Note: the PDK is modified. The flow below ran on ASAP7 with modified .lib files, in which the cells' delays, pin capacitances and power were randomly rescaled. The results are therefore not those of the original ASAP7. The other PDK files (.lef, .gds, wire RC) are unchanged.

<file path="config.mk">
export PLATFORM = asap7
export DESIGN_NAME = sccb_target_responder_flat
export DESIGN_NICKNAME = d
export VERILOG_FILES = /design/src/rtl/sccb_target_responder_pkg.sv /design/src/rtl/sccb_target_responder_if.sv /design/src/rtl/sccb_target_responder_line_monitor.sv /design/src/rtl/sccb_target_responder.sv /design/src/flat_wrapper.sv
export SDC_FILE = /design/constraint.sdc
export NUM_CORES = 1
export LEC_CHECK = 0
export ABC_AREA = 0
export ABC_CLOCK_PERIOD_IN_PS = 260
export BC_NLDM_LIB_FILES = /design/modified/asap7sc7p5t_AO_RVT_FF_nldm_211120.lib /design/modified/asap7sc7p5t_INVBUF_RVT_FF_nldm_220122.lib /design/modified/asap7sc7p5t_OA_RVT_FF_nldm_211120.lib /design/modified/asap7sc7p5t_SIMPLE_RVT_FF_nldm_211120.lib /design/modified/asap7sc7p5t_SEQ_RVT_FF_nldm_220123.lib
export BUFFER_PORTS_ARGS = -buffer_cell BUFx2_ASAP7_75t_R
export CAP_MARGIN = 20
export CORE_MARGIN = 1.2
export CORE_UTILIZATION = 30
export CORNER = BC
export CTS_CLUSTER_DIAMETER = 15
export CTS_CLUSTER_SIZE = 30
export DETAILED_ROUTE_END_ITERATION = 6
export SLEW_MARGIN = 20
export SYNTH_ARGS = -nofsm -noshare
export SYNTH_HDL_FRONTEND = slang
export SYNTH_SLANG_ARGS = --single-unit
</file>
<file path="constraint.sdc">
# times in ps, capacitances in fF
create_clock -name i_clk -period 260 [get_ports i_clk]
set_input_delay 52 -clock i_clk [delete_from_list [all_inputs] [get_ports i_clk]]
set_output_delay 52 -clock i_clk [all_outputs]
set_load 5 [all_outputs]
</file>
<file path="src/rtl/sccb_target_responder_pkg.sv">
// Shared constants and FSM state encoding for the SCCB target responder.
package sccb_target_responder_pkg;

    localparam int         SCCB_BYTE_W = 8;
    localparam logic [7:0] OV7670_ID   = 8'h42;
    // Position of the direction bit inside the ID byte (0 = write, 1 = read)
    localparam int         SCCB_RD_BIT = 0;

    typedef enum logic [3:0] {
        S_IDLE,
        S_ID,
        S_ID_ACK,
        S_SUB,
        S_SUB_ACK,
        S_WDATA,
        S_WDATA_ACK,
        S_RDATA,
        S_RD_NA,
        S_IGNORE
    } sccb_state_e;

endpackage

</file>
<file path="src/rtl/sccb_target_responder_if.sv">
// SCCB pin bundle plus the register-file strobe/read port of the target responder.
interface sccb_target_responder_if;
    import sccb_target_responder_pkg::*;

    logic                   i_sio_c;
    logic                   i_sio_d;
    logic                   i_sccb_e;
    logic                   o_sio_d_oe;
    logic                   o_sio_d_out;
    logic                   o_wr_en;
    logic [SCCB_BYTE_W-1:0] o_wr_addr;
    logic [SCCB_BYTE_W-1:0] o_wr_data;
    logic [SCCB_BYTE_W-1:0] o_rd_addr;
    logic [SCCB_BYTE_W-1:0] i_rd_data;
    logic                   o_busy;

    modport slave (
        input  i_sio_c, i_sio_d, i_sccb_e, i_rd_data,
        output o_sio_d_oe, o_sio_d_out, o_wr_en, o_wr_addr, o_wr_data, o_rd_addr, o_busy
    );

    modport master (
        output i_sio_c, i_sio_d, i_sccb_e, i_rd_data,
        input  o_sio_d_oe, o_sio_d_out, o_wr_en, o_wr_addr, o_wr_data, o_rd_addr, o_busy
    );

endinterface

</file>
<file path="src/rtl/sccb_target_responder_line_monitor.sv">
// Synchronizes the asynchronous SCCB pins and turns them into single-cycle bus events.

// N-flop synchronizer with one extra history flop for rise/fall detection.
module edge_detector_n #(
    parameter int   STAGES  = 2,
    parameter logic RST_VAL = 1'b1
) (
    input  logic clk_i,
    input  logic rst_i,
    input  logic d_i,
    output logic lvl_o,
    output logic rise_o,
    output logic fall_o
);
    logic [STAGES-1:0] sync_q;
    logic              prev_q;

    // Shift the pin through the synchronizer and remember the previous settled level
    always_ff @(posedge clk_i or posedge rst_i) begin
        if (rst_i) begin
            sync_q <= {STAGES{RST_VAL}};
            prev_q <= RST_VAL;
        end else begin
            sync_q <= {sync_q[STAGES-2:0], d_i};
            prev_q <= sync_q[STAGES-1];
        end
    end

    assign lvl_o  = sync_q[STAGES-1];
    assign rise_o = lvl_o & ~prev_q;
    assign fall_o = ~lvl_o & prev_q;
endmodule

module sccb_line_monitor #(
    parameter int SYNC_STAGES = 2
) (
    input  logic clk_i,
    input  logic rst_i,
    input  logic sio_c_i,
    input  logic sio_d_i,
    input  logic sccb_e_i,
    output logic siod_o,
    output logic sioc_rise_o,
    output logic sioc_fall_o,
    output logic start_det_o,
    output logic stop_det_o,
    output logic abort_o
);
    logic                   sioc_lvl;
    logic                   siod_rise;
    logic                   siod_fall;
    logic [SYNC_STAGES-1:0] e_sync_q;

    edge_detector_n #(.STAGES(SYNC_STAGES), .RST_VAL(1'b1)) u_sioc (
        .clk_i (clk_i),
        .rst_i (rst_i),
        .d_i   (sio_c_i),
        .lvl_o (sioc_lvl),
        .rise_o(sioc_rise_o),
        .fall_o(sioc_fall_o)
    );

    edge_detector_n #(.STAGES(SYNC_STAGES), .RST_VAL(1'b1)) u_siod (
        .clk_i (clk_i),
        .rst_i (rst_i),
        .d_i   (sio_d_i),
        .lvl_o (siod_o),
        .rise_o(siod_rise),
        .fall_o(siod_fall)
    );

    // SCCB_E only matters as a level, so it gets a plain synchronizer (idles deselected)
    always_ff @(posedge clk_i or posedge rst_i) begin
        if (rst_i) begin
            e_sync_q <= '1;
        end else begin
            e_sync_q <= {e_sync_q[SYNC_STAGES-2:0], sccb_e_i};
        end
    end

    // SIO_D transitions while SIO_C is high are framing events, never data
    assign start_det_o = siod_fall & sioc_lvl & ~e_sync_q[SYNC_STAGES-1];
    assign stop_det_o  = siod_rise & sioc_lvl;
    assign abort_o     = e_sync_q[SYNC_STAGES-1];
endmodule

</file>
<file path="src/rtl/sccb_target_responder.sv">
// SCCB camera-side target: decodes ID / sub-address / data phases, acknowledges, and
// serves reads from an external register file addressed by the sub-address pointer.
module sccb_target_responder
    import sccb_target_responder_pkg::*;
#(
    parameter logic [7:0] DEV_ID      = OV7670_ID,
    parameter int         SYNC_STAGES = 2,
    parameter bit         AUTO_INC    = 1'b1
) (
    input  logic                    i_clk,
    input  logic                    i_reset_p,
    sccb_target_responder_if.slave  bus
);
    sccb_state_e            state_q, state_d;
    logic [SCCB_BYTE_W-1:0] sh_q, sh_d;
    logic [3:0]             cnt_q, cnt_d;
    logic                   rd_dir_q, rd_dir_d;
    logic [SCCB_BYTE_W-1:0] rd_addr_q, rd_addr_d;
    logic                   wr_en_q, wr_en_d;
    logic [SCCB_BYTE_W-1:0] wr_addr_q, wr_addr_d;
    logic [SCCB_BYTE_W-1:0] wr_data_q, wr_data_d;
    logic                   oe_q, oe_d;
    logic                   out_q, out_d;

    logic                   siod;
    logic                   sioc_rise;
    logic                   sioc_fall;
    logic                   start_det;
    logic                   stop_det;
    logic                   abort;
    logic [SCCB_BYTE_W-1:0] byte_in;
    logic                   last_bit;

    // Bit counter never passes the ninth clock of a byte
    function automatic logic [3:0] sat_inc(input logic [3:0] c);
        return (c == 4'd9) ? c : c + 4'd1;
    endfunction

    sccb_line_monitor #(.SYNC_STAGES(SYNC_STAGES)) u_mon (
        .clk_i      (i_clk),
        .rst_i      (i_reset_p),
        .sio_c_i    (bus.i_sio_c),
        .sio_d_i    (bus.i_sio_d),
        .sccb_e_i   (bus.i_sccb_e),
        .siod_o     (siod),
        .sioc_rise_o(sioc_rise),
        .sioc_fall_o(sioc_fall),
        .start_det_o(start_det),
        .stop_det_o (stop_det),
        .abort_o    (abort)
    );

    assign byte_in  = {sh_q[SCCB_BYTE_W-2:0], siod};
    assign last_bit = (cnt_q == 4'd7);

    // State, shift register, pointer and SIO_D driver registers
    always_ff @(posedge i_clk or posedge i_reset_p) begin
        if (i_reset_p) begin
            state_q   <= S_IDLE;
            sh_q      <= '0;
            cnt_q     <= '0;
            rd_dir_q  <= 1'b0;
            rd_addr_q <= '0;
            wr_en_q   <= 1'b0;
            wr_addr_q <= '0;
            wr_data_q <= '0;
            oe_q      <= 1'b0;
            out_q     <= 1'b1;
        end else begin
            state_q   <= state_d;
            sh_q      <= sh_d;
            cnt_q     <= cnt_d;
            rd_dir_q  <= rd_dir_d;
            rd_addr_q <= rd_addr_d;
            wr_en_q   <= wr_en_d;
            wr_addr_q <= wr_addr_d;
            wr_data_q <= wr_data_d;
            oe_q      <= oe_d;
            out_q     <= out_d;
        end
    end

    // Protocol sequencing: framing events first, then per-state SIO_C edge handling
    always_comb begin
        state_d   = state_q;
        sh_d      = sh_q;
        cnt_d     = cnt_q;
        rd_dir_d  = rd_dir_q;
        rd_addr_d = rd_addr_q;
        wr_en_d   = 1'b0;
        wr_addr_d = wr_addr_q;
        wr_data_d = wr_data_q;
        oe_d      = oe_q;
        out_d     = out_q;

        if (abort || stop_det) begin
            state_d = S_IDLE;
            cnt_d   = '0;
            oe_d    = 1'b0;
            out_d   = 1'b1;
        end else if (start_det) begin
            // Also covers repeated START: any partial byte is simply dropped
            state_d = S_ID;
            cnt_d   = '0;
            oe_d    = 1'b0;
            out_d   = 1'b1;
        end else begin
            unique case (state_q)
                S_IDLE, S_IGNORE: ;
                S_ID, S_SUB, S_WDATA: begin
                    if (sioc_rise) begin
                        sh_d  = byte_in;
                        cnt_d = sat_inc(cnt_q);
                        if (last_bit) begin
                            if (state_q == S_ID) begin
                                if (byte_in[7:1] != DEV_ID[7:1]) begin
                                    state_d = S_IGNORE;
                                end else begin
                                    rd_dir_d = byte_in[SCCB_RD_BIT];
                                    state_d  = S_ID_ACK;
                                end
                            end else if (state_q == S_SUB) begin
                                rd_addr_d = byte_in;
                                state_d   = S_SUB_ACK;
                            end else begin
                                wr_en_d   = 1'b1;
                                wr_addr_d = rd_addr_q;
                                wr_data_d = byte_in;
                                if (AUTO_INC) begin
                                    rd_addr_d = rd_addr_q + 8'd1;
                                end
                                state_d = S_WDATA_ACK;
                            end
                        end
                    end
                end
                S_ID_ACK, S_SUB_ACK, S_WDATA_ACK: begin
                    if (sioc_rise) begin
                        cnt_d = sat_inc(cnt_q);
                    end else if (sioc_fall) begin
                        if (cnt_q == 4'd8) begin
                            oe_d  = 1'b1;
                            out_d = 1'b0;
                        end else if (cnt_q == 4'd9) begin
                            cnt_d = '0;
                            oe_d  = 1'b0;
                            out_d = 1'b1;
                            if (state_q == S_ID_ACK && rd_dir_q) begin
                                // Hand straight from the ACK low to the first read bit
                                sh_d    = bus.i_rd_data;
                                oe_d    = 1'b1;
                                out_d   = bus.i_rd_data[7];
                                state_d = S_RDATA;
                            end else if (state_q == S_ID_ACK) begin
                                state_d = S_SUB;
                            end else begin
                                state_d = S_WDATA;
                            end
                        end
                    end
                end
                S_RDATA: begin
                    if (sioc_rise) begin
                        cnt_d = sat_inc(cnt_q);
                    end else if (sioc_fall && cnt_q == 4'd8) begin
                        oe_d    = 1'b0;
                        out_d   = 1'b1;
                        state_d = S_RD_NA;
                    end else if (sioc_fall && cnt_q != 4'd0) begin
                        sh_d  = {sh_q[SCCB_BYTE_W-2:0], sh_q[SCCB_BYTE_W-1]};
                        out_d = sh_q[SCCB_BYTE_W-2];
                    end
                end
                S_RD_NA: begin
                    if (sioc_rise) begin
                        cnt_d = sat_inc(cnt_q);
                        if (siod) begin
                            state_d = S_IGNORE;
                        end else if (AUTO_INC) begin
                            // Advance early so the register file has settled by the fall
                            rd_addr_d = rd_addr_q + 8'd1;
                        end
                    end else if (sioc_fall && cnt_q == 4'd9) begin
                        sh_d    = bus.i_rd_data;
                        oe_d    = 1'b1;
                        out_d   = bus.i_rd_data[7];
                        cnt_d   = '0;
                        state_d = S_RDATA;
                    end
                end
                default: state_d = S_IDLE;
            endcase
        end
    end

    assign bus.o_sio_d_oe  = oe_q;
    assign bus.o_sio_d_out = out_q;
    assign bus.o_wr_en     = wr_en_q;
    assign bus.o_wr_addr   = wr_addr_q;
    assign bus.o_wr_data   = wr_data_q;
    assign bus.o_rd_addr   = rd_addr_q;
    assign bus.o_busy      = (state_q != S_IDLE);
endmodule

</file>
<file path="src/flat_wrapper.sv">
// flat-port wrapper written by rule: the top's interface ports become plain ports
module sccb_target_responder_flat import sccb_target_responder_pkg::*;
#(
    parameter logic [7:0] DEV_ID      = OV7670_ID,
    parameter int         SYNC_STAGES = 2,
    parameter bit         AUTO_INC    = 1'b1
)
  (i_clk, i_reset_p, bus_i_sio_c, bus_i_sio_d, bus_i_sccb_e, bus_i_rd_data, bus_o_sio_d_oe, bus_o_sio_d_out, bus_o_wr_en, bus_o_wr_addr, bus_o_wr_data, bus_o_rd_addr, bus_o_busy);
  sccb_target_responder_if bus_i ();
  input  logic i_clk;
  input  logic i_reset_p;
  input wire logic [$bits(bus_i.i_sio_c)-1:0] bus_i_sio_c;
  input wire logic [$bits(bus_i.i_sio_d)-1:0] bus_i_sio_d;
  input wire logic [$bits(bus_i.i_sccb_e)-1:0] bus_i_sccb_e;
  input wire logic [$bits(bus_i.i_rd_data)-1:0] bus_i_rd_data;
  output wire logic [$bits(bus_i.o_sio_d_oe)-1:0] bus_o_sio_d_oe;
  output wire logic [$bits(bus_i.o_sio_d_out)-1:0] bus_o_sio_d_out;
  output wire logic [$bits(bus_i.o_wr_en)-1:0] bus_o_wr_en;
  output wire logic [$bits(bus_i.o_wr_addr)-1:0] bus_o_wr_addr;
  output wire logic [$bits(bus_i.o_wr_data)-1:0] bus_o_wr_data;
  output wire logic [$bits(bus_i.o_rd_addr)-1:0] bus_o_rd_addr;
  output wire logic [$bits(bus_i.o_busy)-1:0] bus_o_busy;
  assign bus_i.i_sio_c = bus_i_sio_c;
  assign bus_i.i_sio_d = bus_i_sio_d;
  assign bus_i.i_sccb_e = bus_i_sccb_e;
  assign bus_i.i_rd_data = bus_i_rd_data;
  assign bus_o_sio_d_oe = bus_i.o_sio_d_oe;
  assign bus_o_sio_d_out = bus_i.o_sio_d_out;
  assign bus_o_wr_en = bus_i.o_wr_en;
  assign bus_o_wr_addr = bus_i.o_wr_addr;
  assign bus_o_wr_data = bus_i.o_wr_data;
  assign bus_o_rd_addr = bus_i.o_rd_addr;
  assign bus_o_busy = bus_i.o_busy;
  sccb_target_responder #(.DEV_ID(DEV_ID), .SYNC_STAGES(SYNC_STAGES), .AUTO_INC(AUTO_INC)) u_core (.i_clk(i_clk), .i_reset_p(i_reset_p), .bus(bus_i));
endmodule
</file>
<file path="asap7_excerpts/config.mk">
# From asap7/config.mk (excerpt)
# The design's config.mk overrides what is set with ?=.
export DONT_USE_CELLS          = *x1p*_ASAP7* *xp*_ASAP7*
export DONT_USE_CELLS          += SDF* ICG*
export MIN_ROUTING_LAYER       ?= M2
export MIN_CLK_ROUTING_LAYER   ?= M4
export MAX_ROUTING_LAYER       ?= M7
</file>
<file path="asap7_excerpts/tech.lef">
# From asap7/lef/asap7_tech_1x_201209.lef (excerpt)
LAYER M1
  TYPE ROUTING ;
  DIRECTION VERTICAL ;
  PITCH 0.036 ;
  WIDTH 0.018 ;
END M1
LAYER M2
  TYPE ROUTING ;
  DIRECTION HORIZONTAL ;
  WIDTH 0.018 ;
  PITCH 0.045 0.036 ;
END M2
LAYER M3
  TYPE ROUTING ;
  DIRECTION VERTICAL ;
  PITCH 0.036 ;
  WIDTH 0.018 ;
END M3
LAYER M4
  TYPE ROUTING ;
  DIRECTION HORIZONTAL ;
  PITCH 0.048 ;
  WIDTH 0.024 ;
END M4
LAYER M5
  TYPE ROUTING ;
  DIRECTION VERTICAL ;
  PITCH 0.048 ;
  WIDTH 0.024 ;
END M5
LAYER M6
  TYPE ROUTING ;
  DIRECTION HORIZONTAL ;
  PITCH 0.064 ;
  WIDTH 0.032 ;
END M6
LAYER M7
  TYPE ROUTING ;
  DIRECTION VERTICAL ;
  PITCH 0.064 ;
  WIDTH 0.032 ;
  TYPE ROUTING ;
  DIRECTION VERTICAL ;
END M7
# From asap7/lef/asap7sc7p5t_28_R_1x_220121a.lef (excerpt)
SITE asap7sc7p5t
  CLASS CORE ;
  SIZE 0.054 BY 0.270 ;
END asap7sc7p5t
</file>
<file path="asap7_excerpts/setRC.tcl">
# From asap7/setRC.tcl (excerpt)
# kohm/um and fF/um, for estimates until the routed wires are extracted.
set_layer_rc -layer M2 -resistance 4.62311E-02 -capacitance 1.84542E-01
set_layer_rc -layer M3 -resistance 3.63251E-02 -capacitance 1.53955E-01
set_layer_rc -layer M4 -resistance 2.03083E-02 -capacitance 1.89434E-01
set_layer_rc -layer M5 -resistance 1.93005E-02 -capacitance 1.71593E-01
set_layer_rc -layer M6 -resistance 1.18619E-02 -capacitance 1.76146E-01
set_layer_rc -layer M7 -resistance 1.25311E-02 -capacitance 1.47030E-01
set_wire_rc -signal -resistance 3.23151E-02 -capacitance 1.73323E-01
set_wire_rc -clock -resistance 5.13971E-02 -capacitance 1.44549E-01
</file>
<file path="asap7_excerpts/modified/cells.lib">
/* modified .lib: these are not the original PDK's values */
/* Excerpt of the modified library that the flow read. Cells: for some kinds of gate, the type with
   the most total area after synthesis (run 1). It also covers part of the worst setup path after
   synthesis (run 1). Some of that path's arcs have their delay table, with only the index points
   near the path's slews and loads. Of an arc's conditions, only those that set its delay on the
   path are kept. The other tables are samples, cut to their first index points. Units and nominal
   conditions, the same in each file, are given once. Everything else is left out. */
/* /design/modified/asap7sc7p5t_AO_RVT_FF_nldm_211120.lib (modified) */
library (asap7sc7p5t_AO_RVT_FF_nldm_211120) {
  delay_model : table_lookup;
  capacitive_load_unit (1,ff);
  leakage_power_unit : "1pW";
  time_unit : "1ps";
  voltage_unit : "1V";
  input_threshold_pct_fall : 50;
  input_threshold_pct_rise : 50;
  nom_voltage : 0.77;
  output_threshold_pct_fall : 50;
  output_threshold_pct_rise : 50;
  slew_lower_threshold_pct_fall : 10;
  slew_lower_threshold_pct_rise : 10;
  slew_upper_threshold_pct_fall : 90;
  slew_upper_threshold_pct_rise : 90;
  lu_table_template (delay_template_7x7_x1) {
    variable_1 : input_net_transition;
    variable_2 : total_output_net_capacitance;
  }
  cell (AO21x1_ASAP7_75t_R) {
    area : 0.08748;
    leakage_power () {
      value : 61.5113;
    }
    pin (Y) {
      direction : output;
      function : "(A1 * A2) + (B)";
      timing () {
        related_pin : "A1";
        timing_sense : positive_unate;
        timing_type : combinational;
        cell_rise (delay_template_7x7_x1) {
          index_1 ("5, 10");
          index_2 ("0.72, 1.44");
          values ( \
            "14.3974, 17.0535", \
            "15.4226, 18.0829" \
          );
        }
      }
    }
    pin (A1) {
      direction : input;
      capacitance : 0.496006;
      rise_capacitance : 0.496006;
      fall_capacitance : 0.489278;
    }
    pin (A2) {
      direction : input;
      capacitance : 0.507338;
      rise_capacitance : 0.507338;
      fall_capacitance : 0.507201;
    }
    pin (B) {
      direction : input;
      capacitance : 0.50757;
      rise_capacitance : 0.501454;
      fall_capacitance : 0.50757;
    }
  }
}
/* /design/modified/asap7sc7p5t_INVBUF_RVT_FF_nldm_220122.lib (modified) */
library (asap7sc7p5t_INVBUF_RVT_FF_nldm_211120) {
  lu_table_template (delay_template_7x7_x1) {
    variable_1 : input_net_transition;
    variable_2 : total_output_net_capacitance;
  }
  cell (BUFx2_ASAP7_75t_R) {
    area : 0.0729;
    leakage_power () {
      value : 46.9684;
    }
    pin (Y) {
      direction : output;
      function : "A";
    }
    pin (A) {
      direction : input;
      capacitance : 0.530879;
      rise_capacitance : 0.530879;
      fall_capacitance : 0.53057;
    }
  }
  cell (BUFx6f_ASAP7_75t_R) {
    area : 0.1458;
    pin (Y) {
      direction : output;
      function : "A";
      timing () {
        related_pin : "A";
        timing_sense : positive_unate;
        timing_type : combinational;
        cell_fall (delay_template_7x7_x1) {
          index_1 ("10, 20");
          index_2 ("2.88, 5.76, 11.52, 23.04");
          values ( \
            "11.2267, 12.5866, 14.9058, 18.9816", \
            "13.8101, 15.1911, 17.4678, 21.5413" \
          );
        }
      }
    }
    pin (A) {
      direction : input;
      capacitance : 1.22651;
      rise_capacitance : 1.22651;
      fall_capacitance : 1.22325;
    }
  }
  cell (INVx1_ASAP7_75t_R) {
    area : 0.04374;
    leakage_power () {
      value : 19.8959;
    }
    pin (Y) {
      direction : output;
      function : "!A";
      timing () {
        related_pin : "A";
        timing_sense : negative_unate;
        timing_type : combinational;
        cell_rise (delay_template_7x7_x1) {
          index_1 ("5, 10");
          index_2 ("0.72, 1.44, 2.88");
          values ( \
            "4.27289, 5.8976, 9.07904", \
            "5.48885, 7.2811, 10.4482" \
          );
        }
      }
    }
    pin (A) {
      direction : input;
      capacitance : 0.540136;
      rise_capacitance : 0.540106;
      fall_capacitance : 0.540136;
    }
  }
}
/* /design/modified/asap7sc7p5t_OA_RVT_FF_nldm_211120.lib (modified) */
library (asap7sc7p5t_OA_RVT_FF_nldm_211120) {
  lu_table_template (delay_template_7x7_x1) {
    variable_1 : input_net_transition;
    variable_2 : total_output_net_capacitance;
  }
  power_lut_template (power_template_7x7_x1) {
    variable_1 : input_transition_time;
    variable_2 : total_output_net_capacitance;
  }
  cell (OA21x2_ASAP7_75t_R) {
    area : 0.10206;
    leakage_power () {
      value : 104.186;
    }
    pin (Y) {
      direction : output;
      function : "(A1 * B) + (A2 * B)";
      timing () {
        related_pin : "A1";
        timing_sense : positive_unate;
        timing_type : combinational;
        cell_rise (delay_template_7x7_x1) {
          index_1 ("20, 40");
          index_2 ("1.44, 2.88");
          values ( \
            "27.311, 30.7484", \
            "32.946, 36.4695" \
          );
        }
      }
      internal_power () {
        related_pin : "B";
        when : "(!A1 * A2)";
        rise_power (power_template_7x7_x1) {
          index_1 ("5, 10");
          index_2 ("1.44, 2.88, 5.76");
          values ( \
            "0.172458, 0.180439, 0.189333", \
            "0.167772, 0.175223, 0.184589" \
          );
        }
      }
    }
    pin (A1) {
      direction : input;
      capacitance : 0.51942;
      rise_capacitance : 0.512501;
      fall_capacitance : 0.51942;
    }
    pin (A2) {
      direction : input;
      capacitance : 0.544732;
      rise_capacitance : 0.544732;
      fall_capacitance : 0.544674;
    }
    pin (B) {
      direction : input;
      capacitance : 0.53451;
      rise_capacitance : 0.53451;
      fall_capacitance : 0.528572;
    }
  }
  cell (OA31x2_ASAP7_75t_R) {
    area : 0.2187;
    pin (Y) {
      direction : output;
      function : "(A1 * B1) + (A2 * B1) + (A3 * B1)";
      timing () {
        related_pin : "B1";
        timing_sense : positive_unate;
        timing_type : combinational;
        when : "(A1 * !A2 * !A3)";
        cell_fall (delay_template_7x7_x1) {
          index_1 ("10, 20");
          index_2 ("1.44, 2.88");
          values ( \
            "28.0346, 32.0923", \
            "32.587, 36.629" \
          );
        }
      }
    }
    pin (A1) {
      direction : input;
      capacitance : 0.820562;
      rise_capacitance : 0.805334;
      fall_capacitance : 0.820562;
    }
    pin (A2) {
      direction : input;
      capacitance : 0.824179;
      rise_capacitance : 0.810813;
      fall_capacitance : 0.824179;
    }
    pin (A3) {
      direction : input;
      capacitance : 0.9733;
      rise_capacitance : 0.9733;
      fall_capacitance : 0.971964;
    }
    pin (B1) {
      direction : input;
      capacitance : 0.467178;
      rise_capacitance : 0.467178;
      fall_capacitance : 0.460858;
    }
  }
}
/* /design/modified/asap7sc7p5t_SIMPLE_RVT_FF_nldm_211120.lib (modified) */
library (asap7sc7p5t_SIMPLE_RVT_FF_nldm_250407) {
  lu_table_template (delay_template_7x7) {
    variable_1 : input_net_transition;
    variable_2 : total_output_net_capacitance;
  }
  power_lut_template (power_template_7x7) {
    variable_1 : input_transition_time;
    variable_2 : total_output_net_capacitance;
  }
  cell (AND2x2_ASAP7_75t_R) {
    area : 0.08748;
    cell_leakage_power : 60.3171;
    leakage_power () {
      value : 60.3171;
    }
    pin (Y) {
      direction : output;
      function : "(A * B)";
      timing () {
        related_pin : "A";
        timing_sense : positive_unate;
        timing_type : combinational;
        cell_rise (delay_template_7x7) {
          index_1 ("5, 10, 20");
          index_2 ("1.44, 2.88, 5.76");
          values ( \
            "13.7802, 16.1398, 20.2101", \
            "14.7, 17.0573, 21.1223", \
            "16.3415, 18.7114, 22.7883" \
          );
        }
      }
    }
    pin (A) {
      direction : input;
      capacitance : 0.384558;
      rise_capacitance : 0.384558;
      fall_capacitance : 0.37688;
    }
    pin (B) {
      direction : input;
      capacitance : 0.392367;
      rise_capacitance : 0.391775;
      fall_capacitance : 0.392367;
    }
  }
  cell (NAND2x1_ASAP7_75t_R) {
    area : 0.08748;
    cell_leakage_power : 81.7855;
    leakage_power () {
      value : 81.7855;
    }
    pin (Y) {
      direction : output;
      function : "(!A) + (!B)";
      internal_power () {
        related_pin : "B";
        rise_power (power_template_7x7) {
          index_1 ("5, 10");
          index_2 ("0.72, 1.44, 2.88");
          values ( \
            "0.220143, 0.240688, 0.259485", \
            "0.200784, 0.218608, 0.23934" \
          );
        }
      }
    }
    pin (A) {
      direction : input;
      capacitance : 0.960292;
      rise_capacitance : 0.960292;
      fall_capacitance : 0.930326;
    }
    pin (B) {
      direction : input;
      capacitance : 0.961689;
      rise_capacitance : 0.960257;
      fall_capacitance : 0.961689;
    }
  }
  cell (NAND2x2_ASAP7_75t_R) {
    area : 0.1458;
    pin (Y) {
      direction : output;
      function : "(!A) + (!B)";
      timing () {
        related_pin : "B";
        timing_sense : negative_unate;
        timing_type : combinational;
        cell_rise (delay_template_7x7) {
          index_1 ("5, 10");
          index_2 ("2.88, 5.76, 11.52");
          values ( \
            "7.85152, 11.5628, 18.7561", \
            "9.33897, 13.0679, 20.3092" \
          );
        }
      }
    }
    pin (A) {
      direction : input;
      capacitance : 1.86819;
      rise_capacitance : 1.86819;
      fall_capacitance : 1.81221;
    }
    pin (B) {
      direction : input;
      capacitance : 1.97737;
      rise_capacitance : 1.97398;
      fall_capacitance : 1.97737;
    }
  }
  cell (NOR2x1_ASAP7_75t_R) {
    area : 0.08748;
    cell_leakage_power : 33.0285;
    leakage_power () {
      value : 33.0285;
    }
    pin (Y) {
      direction : output;
      function : "(!A * !B)";
      timing () {
        related_pin : "A";
        timing_sense : negative_unate;
        timing_type : combinational;
        cell_rise (delay_template_7x7) {
          index_1 ("5, 10");
          index_2 ("0.72, 1.44, 2.88");
          values ( \
            "9.12969, 11.6715, 16.6431", \
            "10.7696, 13.3926, 18.389" \
          );
        }
      }
    }
    pin (A) {
      direction : input;
      capacitance : 0.860658;
      rise_capacitance : 0.831673;
      fall_capacitance : 0.860658;
    }
    pin (B) {
      direction : input;
      capacitance : 0.87231;
      rise_capacitance : 0.87231;
      fall_capacitance : 0.870762;
    }
  }
  cell (OR3x1_ASAP7_75t_R) {
    area : 0.08748;
    cell_leakage_power : 45.8682;
    leakage_power () {
      value : 45.8682;
    }
    pin (Y) {
      direction : output;
      function : "(A) + (B) + (C)";
      timing () {
        related_pin : "A";
        timing_sense : positive_unate;
        timing_type : combinational;
        cell_rise (delay_template_7x7) {
          index_1 ("5, 10");
          index_2 ("0.72, 1.44, 2.88");
          values ( \
            "11.1838, 13.514, 17.8817", \
            "12.7593, 15.0924, 19.4685" \
          );
        }
      }
    }
    pin (A) {
      direction : input;
      capacitance : 0.568715;
      rise_capacitance : 0.568715;
      fall_capacitance : 0.567646;
    }
    pin (B) {
      direction : input;
      capacitance : 0.533473;
      rise_capacitance : 0.52327;
      fall_capacitance : 0.533473;
    }
    pin (C) {
      direction : input;
      capacitance : 0.562253;
      rise_capacitance : 0.550852;
      fall_capacitance : 0.562253;
    }
  }
  cell (TIEHIx1_ASAP7_75t_R) {
    area : 0.04374;
    cell_leakage_power : 0.622689;
    leakage_power () {
      value : 0.622689;
    }
    pin (H) {
      direction : output;
      function : "1";
    }
  }
  cell (XNOR2x1_ASAP7_75t_R) {
    area : 0.17496;
    cell_leakage_power : 79.6316;
    leakage_power () {
      value : 79.6316;
    }
    pin (Y) {
      direction : output;
      function : "(A * B) + (!A * !B)";
      timing () {
        related_pin : "A";
        timing_sense : positive_unate;
        timing_type : combinational;
        when : "B";
        cell_fall (delay_template_7x7) {
          index_1 ("5, 10");
          index_2 ("1.44, 2.88");
          values ( \
            "13.0769, 15.6691", \
            "14.4435, 17.0746" \
          );
        }
      }
    }
    pin (A) {
      direction : input;
      capacitance : 1.46266;
      rise_capacitance : 1.42382;
      fall_capacitance : 1.46266;
    }
    pin (B) {
      direction : input;
      capacitance : 1.47834;
      rise_capacitance : 1.46591;
      fall_capacitance : 1.47834;
    }
  }
}
/* /design/modified/asap7sc7p5t_SEQ_RVT_FF_nldm_220123.lib (modified) */
library (asap7sc7p5t_SEQ_RVT_FF_nldm_220123) {
  lu_table_template (delay_template_7x7) {
    variable_1 : input_net_transition;
    variable_2 : total_output_net_capacitance;
  }
  power_lut_template (passive_power_template_7x1) {
    variable_1 : input_transition_time;
  }
  cell (DFFASRHQNx1_ASAP7_75t_R) {
    area : 0.37908;
    leakage_power () {
      value : 99.1489;
    }
    pin (QN) {
      direction : output;
      function : "IQN";
      timing () {
        related_pin : "CLK";
        timing_sense : non_unate;
        timing_type : rising_edge;
        cell_fall (delay_template_7x7) {
          index_1 ("5, 10");
          index_2 ("0.72, 1.44");
          values ( \
            "33.2354, 36.801", \
            "34.6297, 38.1999" \
          );
        }
      }
    }
    pin (CLK) {
      direction : input;
      capacitance : 0.392459;
      rise_capacitance : 0.392459;
      fall_capacitance : 0.392307;
      internal_power () {
        when : "(!D * !RESETN * !SETN * !QN)";
        rise_power (passive_power_template_7x1) {
          index_1 ("5, 10");
          values ( \
            "0.391365, 0.385702" \
          );
        }
      }
    }
    pin (D) {
      direction : input;
      capacitance : 0.486275;
      rise_capacitance : 0.486275;
      fall_capacitance : 0.483999;
    }
    pin (RESETN) {
      direction : input;
      capacitance : 0.626269;
      rise_capacitance : 0.626269;
      fall_capacitance : 0.624236;
    }
    pin (SETN) {
      direction : input;
      capacitance : 0.908279;
      rise_capacitance : 0.906446;
      fall_capacitance : 0.908279;
    }
    ff (IQN,IQNN) {
      clear : "!SETN";
      clocked_on : "CLK";
      next_state : "!D";
      preset : "!RESETN";
    }
  }
}
</file>
The following results are with the modified .lib, not the original.
# Cells and area after synthesis (run 1), for the excerpt's cell types
[synth_cell_usage]
columns = ["cell_type", "count", "area_um2"]
rows = [
  ["DFFASRHQNx1", 52, 19.712],
  ["OA21x2", 49, 5.001],
  ["NAND2x1", 35, 3.062],
  ["INVx1", 52, 2.274],
  ["AO21x1", 24, 2.100],
  ["BUFx2", 19, 1.385],
  ["OR3x1", 15, 1.312],
  ["AND2x2", 11, 0.962],
  ["NOR2x1", 8, 0.700],
  ["OA31x2", 2, 0.437],
  ["BUFx6f", 2, 0.292],
  ["XNOR2x1", 1, 0.175],
  ["NAND2x2", 1, 0.146],
  ["TIEHIx1", 1, 0.044],
  ["types not in the excerpt (20)", 86, 9.696],
  ["total", 358, 47.298],
]

# Worst setup path after synthesis (run 1), arc by arc
# OpenSTA, ideal clock, no wires.
[synth_launch]
kind = "register to register"
launch_clock_arrival_ps = 0.0
[synth_path_arcs]
columns = ["cell_type", "arc", "edge_in_out", "input_slew_ps", "fanout", "output_load_fF", "arc_delay_ps"]
rows = [
  ["DFFASRHQNx1", "CLK -> QN", "rise -> fall", 0.0, 1, 1.22, 34.3],
  ["BUFx6f", "A -> Y", "fall -> fall", 16.1, 7, 5.85, 14.2],
  ["XNOR2x1", "A -> Y", "fall -> fall", 7.2, 2, 1.45, 13.7],
  ["OA21x2", "A2 -> Y", "fall -> fall", 11.8, 4, 1.87, 26.6],
  ["OA31x2", "B1 -> Y", "fall -> fall", 12.9, 4, 1.86, 30.5],
  ["OA211x2", "B -> Y", "fall -> fall", 14.6, 1, 1.22, 38.3],
  ["BUFx6f", "A -> Y", "fall -> fall", 14.6, 9, 5.74, 13.8],
  ["NAND2x2", "B -> Y", "fall -> rise", 7.1, 8, 5.21, 11.5],
  ["OA21x2", "A1 -> Y", "rise -> rise", 26.0, 1, 0.49, 26.7],
]
[synth_capture]
arrival_time_ps = 209.6
required_ps = 246.5
setup_slack_ps = 36.9

The following results are with the modified .lib, not the original.
==> results.md, run 1 <==
* Share of layout cells above drive strength 1 at 0.306
* Post-detailed-route wirelength per cell at roughly 1.8 um
* PwrDens at 12,000 nW/um^2
* Antenna-violating nets left at 0
* DRC viols at 0
* TritonCTS clock tree: done
* Hold path depth at 1
* Syn Area/Cell at 0.132 um^2
* Routed wl M3 at between 400 and 500 um
* Switch Pwr at between 0.0002 and 0.00025 W
* Row cnt at 45
* Synth Instances at around 360
* Clock sinks at between 50 and 60
* Synth area leaders: DFFASRHQNx1 42%, OA21x2 11%, NAND2x1 6.5%
* Synth Register Bits at 52
* Area of the multi-input gates at between 20 and 25 um^2
* M2 wire length at a little under 400 um
* GRT Util Overall at 0.0541
* Die height at roughly 15 um
* Mapped Area at approximately 47 um^2
* Min cycle time layout at between 200 and 250 ps
* Core footprint at about 150 um^2
* Worst-skew pair later-pin latency at approximately 36 ps
* Register area share after synthesis at 0.417
* Slew headroom at 0.659
* Worst path slowest cell: DFFASRHQNx1
* M4 WL post-DR at 73 um
* Outcome: finished, final reports clean
* CTS Hold Bufs at 0
* H-tree depth at 2
* Fin crit share at 0.932
* # IOs at 41
* GP Congestion at roughly 0.57
* RSZ-0062 raised after global routing: no
* CP required at ~280 ps
* PostCTS Resize Cnt at 0
* CTS clock-pin slew for the worst setup and hold paths at 16 ps
* WHS at 12.9 ps
* Final net count at 459
* Starting Density at 0.312
* Critical Path AT at 266 ps
* Portion of total power attributed to combinational logic at 0.293
* Final Skew at ~2.3 ps
* Wirelength, routed at 987 um
* Vias in the first global route at 3,249
* Register share of total power at 0.506
* Unique masters post-synth at 34
* PortBufs at 40
* Final setup fails at 0
* Worst r2r path cells at 6
* Peak supply drop at approximately 0.0026 V
* Via count at 3,486
* Crit path max fanout at 10
* Worst Tran Pin Value at 109 ps
* Root Buffer: BUFx4
* Crit start category: flop
* Fin Setup TNS at 0 ps
* Vias per inst at about 6.5
* Hpwl dp at ~750 um
* Overall die area at 224 um^2
* Top cell type's share of synthesized area at 0.417
* Register area at roughly 20 um^2
* Ys flop type: DFFASRHQNx1
* Final hold vios at 0
* Async SR Flop Fraction at 1.00
* GRT overflow at 0
* Part of the power in the clock network at 0.201
* Internal power at 0.000433 W
* Critical path cell sequence: INVx2 -> AND2x2 -> OA31x2 -> OA211x2 -> NAND2x2 -> OA21x2
* Leak Pwr at between 20 and 25 nW
* Largest net degree at the start of global routing at 34
* Slew Limit Fails at 0
* Initial DRC count at around 110
* Post-synth top cells: 52 x DFFASRHQNx1, 52 x INVx1, 49 x OA21x2
* Sw Share at 0.348
* Post-CTS Setup Repair Bufs at 0
* Diodes inserted at 0
* Filler cells at between 700 and 800
* First-pass iteration count of the detailed router at 4
* Clock Tree Buf Depth at 2
* Area Growth Syn to Fin at 17.1%
* Die width at 15.0 um
* Min-delay worst type: in -> reg
* Yosys top cell by area: DFFASRHQNx1
* Critical path class: reg -> reg
* Max cap viols at 0
* CTS Buf Count at 5
* First-pass GRT wire length at ~1.6 mm
* Maximum clock rate at just over 4000 MHz
* CP Capture Type: flop
* Slowest stage delay, CP at 56 ps
* Ys Warns at 1
worst max-delay path: cells and delay by family, from the launching register on:
family,cells,cell delay (ps)
AOI/OAI and AO/OA,3,111
DFF,1,56
and+or+nand+nor,2,44
buffers and inverters,1,14
per-stage QoR:
step            util  cell area (um^2)  cells  total power (W)  setup WS (ps)
3_3_place_gp   0.359              54.4    529         0.000537           23.7
4_1_cts        0.366              55.4    537         0.000670           22.0
2_1_floorplan      -              49.5    409         0.000505           36.9
6_report       0.366              55.4    537         0.000665           17.7
5_1_grt        0.366              55.4    537         0.000690           10.5
3_5_place_dp   0.359              54.4    529         0.000538           24.0
power by group through the flow:
| stage | sequential [W] | clock (W) | combinational (W) |
|---|---|---|---|
| finish | 0.000336 | 0.000134 | 0.000195 |
| global route | 0.000339 | 0.000146 | 0.000205 |
| CTS | 0.000337 | 0.000139 | 0.000195 |
| detailed placement | 0.000343 | 0 | 0.000195 |
| global placement | 0.000344 | 0 | 0.000193 |
| floorplan | 0.000329 | 0 | 0.000176 |
state kept, by name, summed over array words and instances (netlist names), 2 cells and up:
signal,flops
u_core.u_mon.e_sync_q,2
u_core.bus.o_wr_data,8
u_core.bus.o_rd_addr,8
u_core.state_q,4
u_core.u_mon.u_sioc.sync_q,2
u_core.sh_q,8
u_core.bus.o_wr_addr,8
u_core.cnt_q,4
u_core.u_mon.u_siod.sync_q,2
logic make-up (layout without fill, tap and decap cells):
logic type / after synthesis / count (layout) / share of synthesized area
buffers and inverters: 78 / 116 / 0.0916
DFF: 52 / 52 / 0.417
xor gates and xnor gates: 1 / 1 / 0.00370
other: 1 / 52 / 0.000925
and+or+nand+nor: 104 / 104 / 0.203
AOI/OAI and AO/OA: 122 / 122 / 0.284
cell usage in the layout (no fill, tap or decap), types with 3 or more instances in the layout:
master | Yosys | layout
OR4x1 | 8 | 8
BUFx4 | 0 | 5
NOR2x1 | 8 | 8
BUFx2 | 19 | 41
AOI21x1 | 9 | 9
INVx1 | 52 | 52
OAI22x1 | 4 | 4
DFFASRHQNx1 | 52 | 52
AND4x1 | 7 | 7
AO32x1 | 6 | 6
AND2x2 | 11 | 11
BUFx3 | 3 | 14
OA211x2 | 5 | 5
AND3x1 | 11 | 11
OR2x2 | 3 | 3
NAND2x1 | 35 | 35
OA21x2 | 49 | 49
AO21x1 | 24 | 24
OR3x1 | 15 | 15
AO221x1 | 3 | 3
OAI21x1 | 13 | 13
TIEHIx1 | 1 | 52
final cells by class:
type / count / share of cell area
Timing Repair Buffer: 54 / 0.0747
Clock inverter: 1 / 0.00579
Tie cell: 52 / 0.0411
Tap cell: 90 / 0.0474
Clock buffer: 7 / 0.0132
Inverter: 54 / 0.0432
Multi-Input combinational cell: 227 / 0.419
Sequential cell: 52 / 0.356
path summary, 6_finish.rpt:
path	startpoint	endpoint	slack [ps]
setup / recovery	u_core.state_q[0]	u_core.sh_q[2]	18
hold / removal	bus_i_sio_c	u_core.u_mon.u_sioc.sync_q[0]	13
setup reg to reg	u_core.state_q[0]	u_core.sh_q[2]	18
hold reg to reg	u_core.u_mon.u_siod.sync_q[0]	u_core.u_mon.u_siod.sync_q[1]	27
max in group asynchronous	i_reset_p	u_core.bus.o_wr_data[5]	163
min in group asynchronous	i_reset_p	u_core.bus.o_rd_addr[1]	39
routing by layer:
metal,part of all wire,vias to the layer above,track usage
M4,0.074,28,0.0136
M7,0,-,0
M5,0.025,0,0.0127
M3,0.50,176,0.109
M2,0.40,1941,0.128
M1,-,1341,-
M6,0,0,0
(Power assumes the default switching activity.)
==> run 2: changes to the inputs <==
- CELL_PAD_IN_SITES_DETAIL_PLACEMENT: not set -> 1
- CELL_PAD_IN_SITES_GLOBAL_PLACEMENT: not set -> 2
- PLACE_DENSITY: not set -> 0.74
The following results are with the modified .lib, not the original.
==> run 2 against run 1 <==
Effect of this change: fmax decreased by 3.2%; cell count is 0.19% lower; wire length increased by 10%; core utilization fell by 0.22 points; clock skew is 1.4 ps higher; global-route usage increased by 0.62 points; non-clock buffer count did not move; die area did not move; register-to-register slack got worse by 8 ps; clock power fell by 11%; power shrank 1.5%; critical endpoint is now u_core.sh_q[6]; highest routed layer unchanged.
==> results.md, run 2 (synthesized netlist as in run 1, its figures left out) <==
* Die width at 15.0 um
* Worst-skew pair later-pin latency at roughly 37 ps
* Crit path max fanout at 11
* Outcome: finished, final reports clean
* Leak Pwr at between 20 and 25 nW
* Critical path buffer and inverter count at 1
* Diodes inserted at 0
* Die height at 15.0 um
* Hpwl dp at 813 um
* First-pass iteration count of the detailed router at 4
* Maximum clock rate at between 3000 and 4000 MHz
* Final net count at 459
* First-pass GRT wire length at 1.74 mm
* RSZ-0062 raised after global routing: no
* Clock sinks at 52
* TritonCTS clock tree: done
* Register share of total power at 0.514
* CTS clock-pin slew for the worst setup and hold paths at about 18 ps
* Post-route worst setup slack at 9.68 ps
* CTS Hold Bufs at 0
* Row cnt at 45
* Portion of total power attributed to combinational logic at 0.304
* GRT overflow at 0
* Critical Path AT at approximately 270 ps
* Critical path cell sequence: BUFx3 -> AND3x1 -> OA31x2 -> OA211x2 -> NAND2x2 -> OA21x2
* Final Skew at 3.66 ps
* Min-delay worst type: in -> reg
* Share of layout cells above drive strength 1 at 0.305
* Internal power at about 0.00042 W
* GRT Util Overall at 0.0603
* PortBufs at 40
* Final hold vios at 0
* Final Cell Area at around 55 um^2
* Clock Tree Buf Depth at 2
* Initial DRC count at 62
* Post-detailed-route wirelength per cell at approximately 2.0 um
* Placed instance area at roughly 54 um^2
* Max cap viols at 0
* Via count at 3,466
* Worst path slowest cell: OA211x2
* Critical path class: reg -> reg
* Root Buffer: BUFx4
* Filler cells at around 940
* Final setup fails at 0
* Min cycle time layout at roughly 250 ps
* PostCTS Resize Cnt at 0
* Worst Tran Pin Value at approximately 100 ps
* Sw Share at 0.356
* Fin Setup TNS at 0 ps
* Core footprint at ~150 um^2
* Pre-CTS WS at between 15 and 20 ps
* CP required at 283 ps
* Antenna-violating nets left at 0
* H-tree depth at 2
* CP Capture Type: flop
* Slowest stage delay, CP at 54 ps
* Largest net degree at the start of global routing at 35
* Fin crit share at 0.963
* Area Growth Syn to Fin at 16.4%
* Slew Limit Fails at 0
* DRC viols at 0
* Vias in the first global route at between 3,000 and 4,000
* Crit start category: flop
* Vias per inst at 6.47
* GP Congestion at roughly 0.57
* Final Util at 0.363
* Switch Pwr at roughly 0.00023 W
* Slew headroom at 0.687
* PwrDens at around 12,000 nW/um^2
* Post-CTS Setup Repair Bufs at 0
* Most frequent cells in the layout: 52 x INVx1, 52 x DFFASRHQNx1, 52 x TIEHIx1
* Part of the power in the clock network at 0.182
* Wirelength, routed at between 1 and 1.5 mm
* Peak supply drop at approximately 0.0034 V
* CTS Buf Count at 5
* Crit path max-delay family: compound AO/OA/AOI/OAI gates
* Overall die area at 224 um^2
* Starting Density at 0.312
* # IOs at between 40 and 50
run 2: cell count changes in the layout (fill, tap and decap cells not counted), sizes merged:
cell and change:
BUF -2, CKINVDC -1, INV +2
run 2: power by group through the flow:
stage               combinational, W  clock [W]  sequential (W)
floorplan                   0.000176          0        0.000329
global placement            0.000197          0        0.000344
detailed placement          0.000199          0        0.000344
CTS                         0.000199   0.000124        0.000337
global route                0.000210   0.000133        0.000339
finish                      0.000199   0.000119        0.000336
run 2: path summary, 6_finish.rpt:
kind / from / endpoint / slack (ps) / cells after the start
min reg2reg: u_core.u_mon.e_sync_q[0] / u_core.u_mon.e_sync_q[1] / 27 / 1
min in group asynchronous: i_reset_p / u_core.state_q[1] / 35 / 2
max: u_core.state_q[3] / u_core.sh_q[6] / 10 / 6
max reg2reg: u_core.state_q[3] / u_core.sh_q[6] / 10 / 6
min: bus_i_sccb_e / u_core.u_mon.e_sync_q[0] / 13 / 1
max in group asynchronous: i_reset_p / u_core.sh_q[6] / 170 / 3
run 2: stage by stage:
step           instances  total power, W  hold WS, ps
2_1_floorplan        409        0.000505         26.5
3_3_place_gp         529        0.000541         26.8
3_5_place_dp         529        0.000543         26.9
4_1_cts              536        0.000661         12.0
5_1_grt              536        0.000682         10.4
6_report             536        0.000654         13.5
run 2: layout make-up:
class                   instances  area, um^2  area share
repair buffers                 54        4.20      0.0763
inverters                      54        2.39      0.0434
multi-input cells             227        23.2       0.421
tie cells                      52        2.27      0.0413
well taps                      90        2.62      0.0477
clock inverters                 2       0.146     0.00265
clock buffers                   5       0.510     0.00927
flip-flops and latches         52        19.7       0.358
run 2: layer usage:
metal	vias up	share of wire	wire length (um)	global-route usage
M3	108	0.51	552	0.124
M6	0	0	0	0
M4	24	0.046	50	0.0136
M2	1994	0.42	456	0.138
M1	1340	-	-	-
M5	0	0.025	27	0.0172
M7	-	0	0	0
run 2: worst reg2reg max path, stage delays in order, from the launching register on:
cell and delay (ps):
DFFASRHQNx1 47, BUFx3 21, AND3x1 27, OA31x2 38, OA211x2 54, NAND2x2 21
OA21x2 29
==> run 3: changes to the inputs <==
- CORE_UTILIZATION: 30 -> 39
- PLACE_DENSITY: 0.74 -> 0.89
The following results are with the modified .lib, not the original.
==> run 3 against run 2 <==
Effect of this change: die area down 20%; sequential share of layout area is 0.13 points lower; power grew 4.5%; setup slack better by 2.5 ps; hold slack lost 1.3 ps; combinational power about the same; critical path depth stayed put; largest cell class unchanged.
==> results.md, run 3 (synthesized netlist as in run 1, its figures left out) <==
* Finished Layout Cells at roughly 530
* PortBufs at 40
* CTS clock-pin slew for the worst setup and hold paths at between 15 and 20 ps
* RSZ-0062 raised after global routing: no
* Placed instance area at between 50 and 60 um^2
* Via count at 3,442
* Antenna-violating nets left at 0
* Worst r2r path cells at 6
* PwrDens at between 10,000 and 15,000 nW/um^2
* GRT overflow at 0
* Initial DRC count at between 100 and 150
* Hold path depth at 1
* Largest net degree at the start of global routing at 34
* Post-detailed-route wirelength per cell at 1.88 um
* Hold_sp: bus_i_sccb_e
* Worst Tran Pin Value at around 100 ps
* Routed wl M3 at a little over 500 um
* Slew Limit Fails at 0
* Critical path cell sequence: BUFx3 -> AND3x1 -> OA31x2 -> OA211x2 -> NAND2x2 -> OA21x2
* Core footprint at 118 um^2
* Critical Path AT at 271 ps
* Die width at between 10 and 15 um
* Row cnt at 40
* CTS Buf Count at 5
* Die height at approximately 13 um
* Starting Density at 0.400
* Wirelength, routed at slightly below 1 mm
* Post-route worst setup slack at 12.2 ps
* Final setup fails at 0
* Pre-CTS WS at slightly below 20 ps
* M4 WL post-DR at slightly above 70 um
* Worst path slowest cell: OA211x2
* Clock Tree Buf Depth at 2
* Outcome: finished, final reports clean
* Peak supply drop at between 0.005 and 0.006 V
* Vias in the first global route at about 3,300
* Worst-skew pair later-pin latency at between 30 and 40 ps
* CP Capture Type: flop
* First-pass iteration count of the detailed router at 4
* Crit path max fanout at 9
* Most frequent cells in the layout: 52 x INVx1, 52 x DFFASRHQNx1, 52 x TIEHIx1
* PostCTS Resize Cnt at 0
* Filler cells at approximately 800
* Min cycle time layout at approximately 250 ps
* Max cap viols at 0
* First-pass GRT wire length at between 1.5 and 2 mm
* # IOs at ~40
* Maximum clock rate at 4040 MHz
* Final net count at about 460
* Placed cell count at 518
* Leak Pwr at roughly 22 nW
* Final hold vios at 0
* Worst setup path startpoint: u_core.state_q[3]
* Levels on crit path at 6
* Final Cell Area at ~55 um^2
* Slew headroom at 0.678
* Post-CTS Setup Repair Bufs at 0
* Critical path class: reg -> reg
* Area Growth Syn to Fin at 16.9%
* Vias per inst at ~6.5
* Share of layout cells above drive strength 1 at 0.305
* Diodes inserted at 0
* CTS Hold Bufs at 0
* GP Congestion at approximately 0.53
* GRT Util Overall at 0.0681
* WHS at around 12 ps
* Worst R2R Start: u_core.state_q[3]
* Hpwl dp at 751 um
* M2 wire length at just under 400 um
* Clock sinks at 52
* Slowest stage delay, CP at around 53 ps
* Fin crit share at 0.953
* DRC viols at 0
* Root Buffer: BUFx4
* TritonCTS clock tree: done
* Min-delay worst type: in -> reg
* CP required at between 200 and 300 ps
* Crit start category: flop
* Crit path max-delay family: compound AO/OA/AOI/OAI gates
* Fin Setup TNS at 0 ps
* Overall die area at 180 um^2
* H-tree depth at 2
* Final Skew at 2.99 ps
* Critical path buffer and inverter count at 1
run 3: cell count changes in the layout (fill, tap and decap cells not counted):
cell          before  now
BUFx3             13   12
INVx4              0    1
INVx3              2    0
CKINVDCx5p33       0    1
BUFx16f            0    1
run 3: power breakdown:
part           internal, W  switching [W]
Sequential        0.000290      0.0000464
Clock            0.0000595      0.0000912
Combinational    0.0000954       0.000101
Total             0.000445       0.000238
run 3: per-layer routing:
layer,part of all wire,vias up,GRT usage
M1,-,1339,-
M2,0.39,1918,0.159
M3,0.51,160,0.138
M4,0.073,25,0.0172
M5,0.026,0,0.0180
M6,0,0,0
M7,0,-,0
run 3: area by class of cell:
| type | count | area (um^2) | area share |
|---|---|---|---|
| Multi-Input combinational cell | 227 | 23.2 | 0.420 |
| Sequential cell | 52 | 19.7 | 0.357 |
| Timing Repair Buffer | 53 | 4.11 | 0.0744 |
| Inverter | 54 | 2.39 | 0.0433 |
| Tap cell | 80 | 2.33 | 0.0422 |
| Tie cell | 52 | 2.27 | 0.0412 |
| Clock buffer | 6 | 0.831 | 0.0150 |
| Clock inverter | 2 | 0.408 | 0.00739 |
run 3: path summary, 6_finish.rpt:
path / end / slack (ps)
max in group asynchronous: u_core.bus.o_wr_data[4] / 169
min reg2reg: u_core.u_mon.e_sync_q[1] / 27
min in group asynchronous: u_core.rd_dir_q / 36
max reg2reg: u_core.sh_q[1] / 12
min: u_core.u_mon.e_sync_q[0] / 12
max: u_core.sh_q[1] / 12
run 3: worst register-to-register path, stage delays in order, from the launching register on:
cell and delay, ps:
DFFASRHQNx1 50, BUFx3 21, AND3x1 25, OA31x2 37
OA211x2 53, NAND2x2 21, OA21x2 28
run 3: stage by stage:
stage	total power, W	util
after floorplan	0.000505	-
after global placement	0.000538	0.456
after detailed placement	0.000541	0.456
after CTS	0.000690	0.467
after global routing	0.000712	0.467
final	0.000684	0.467
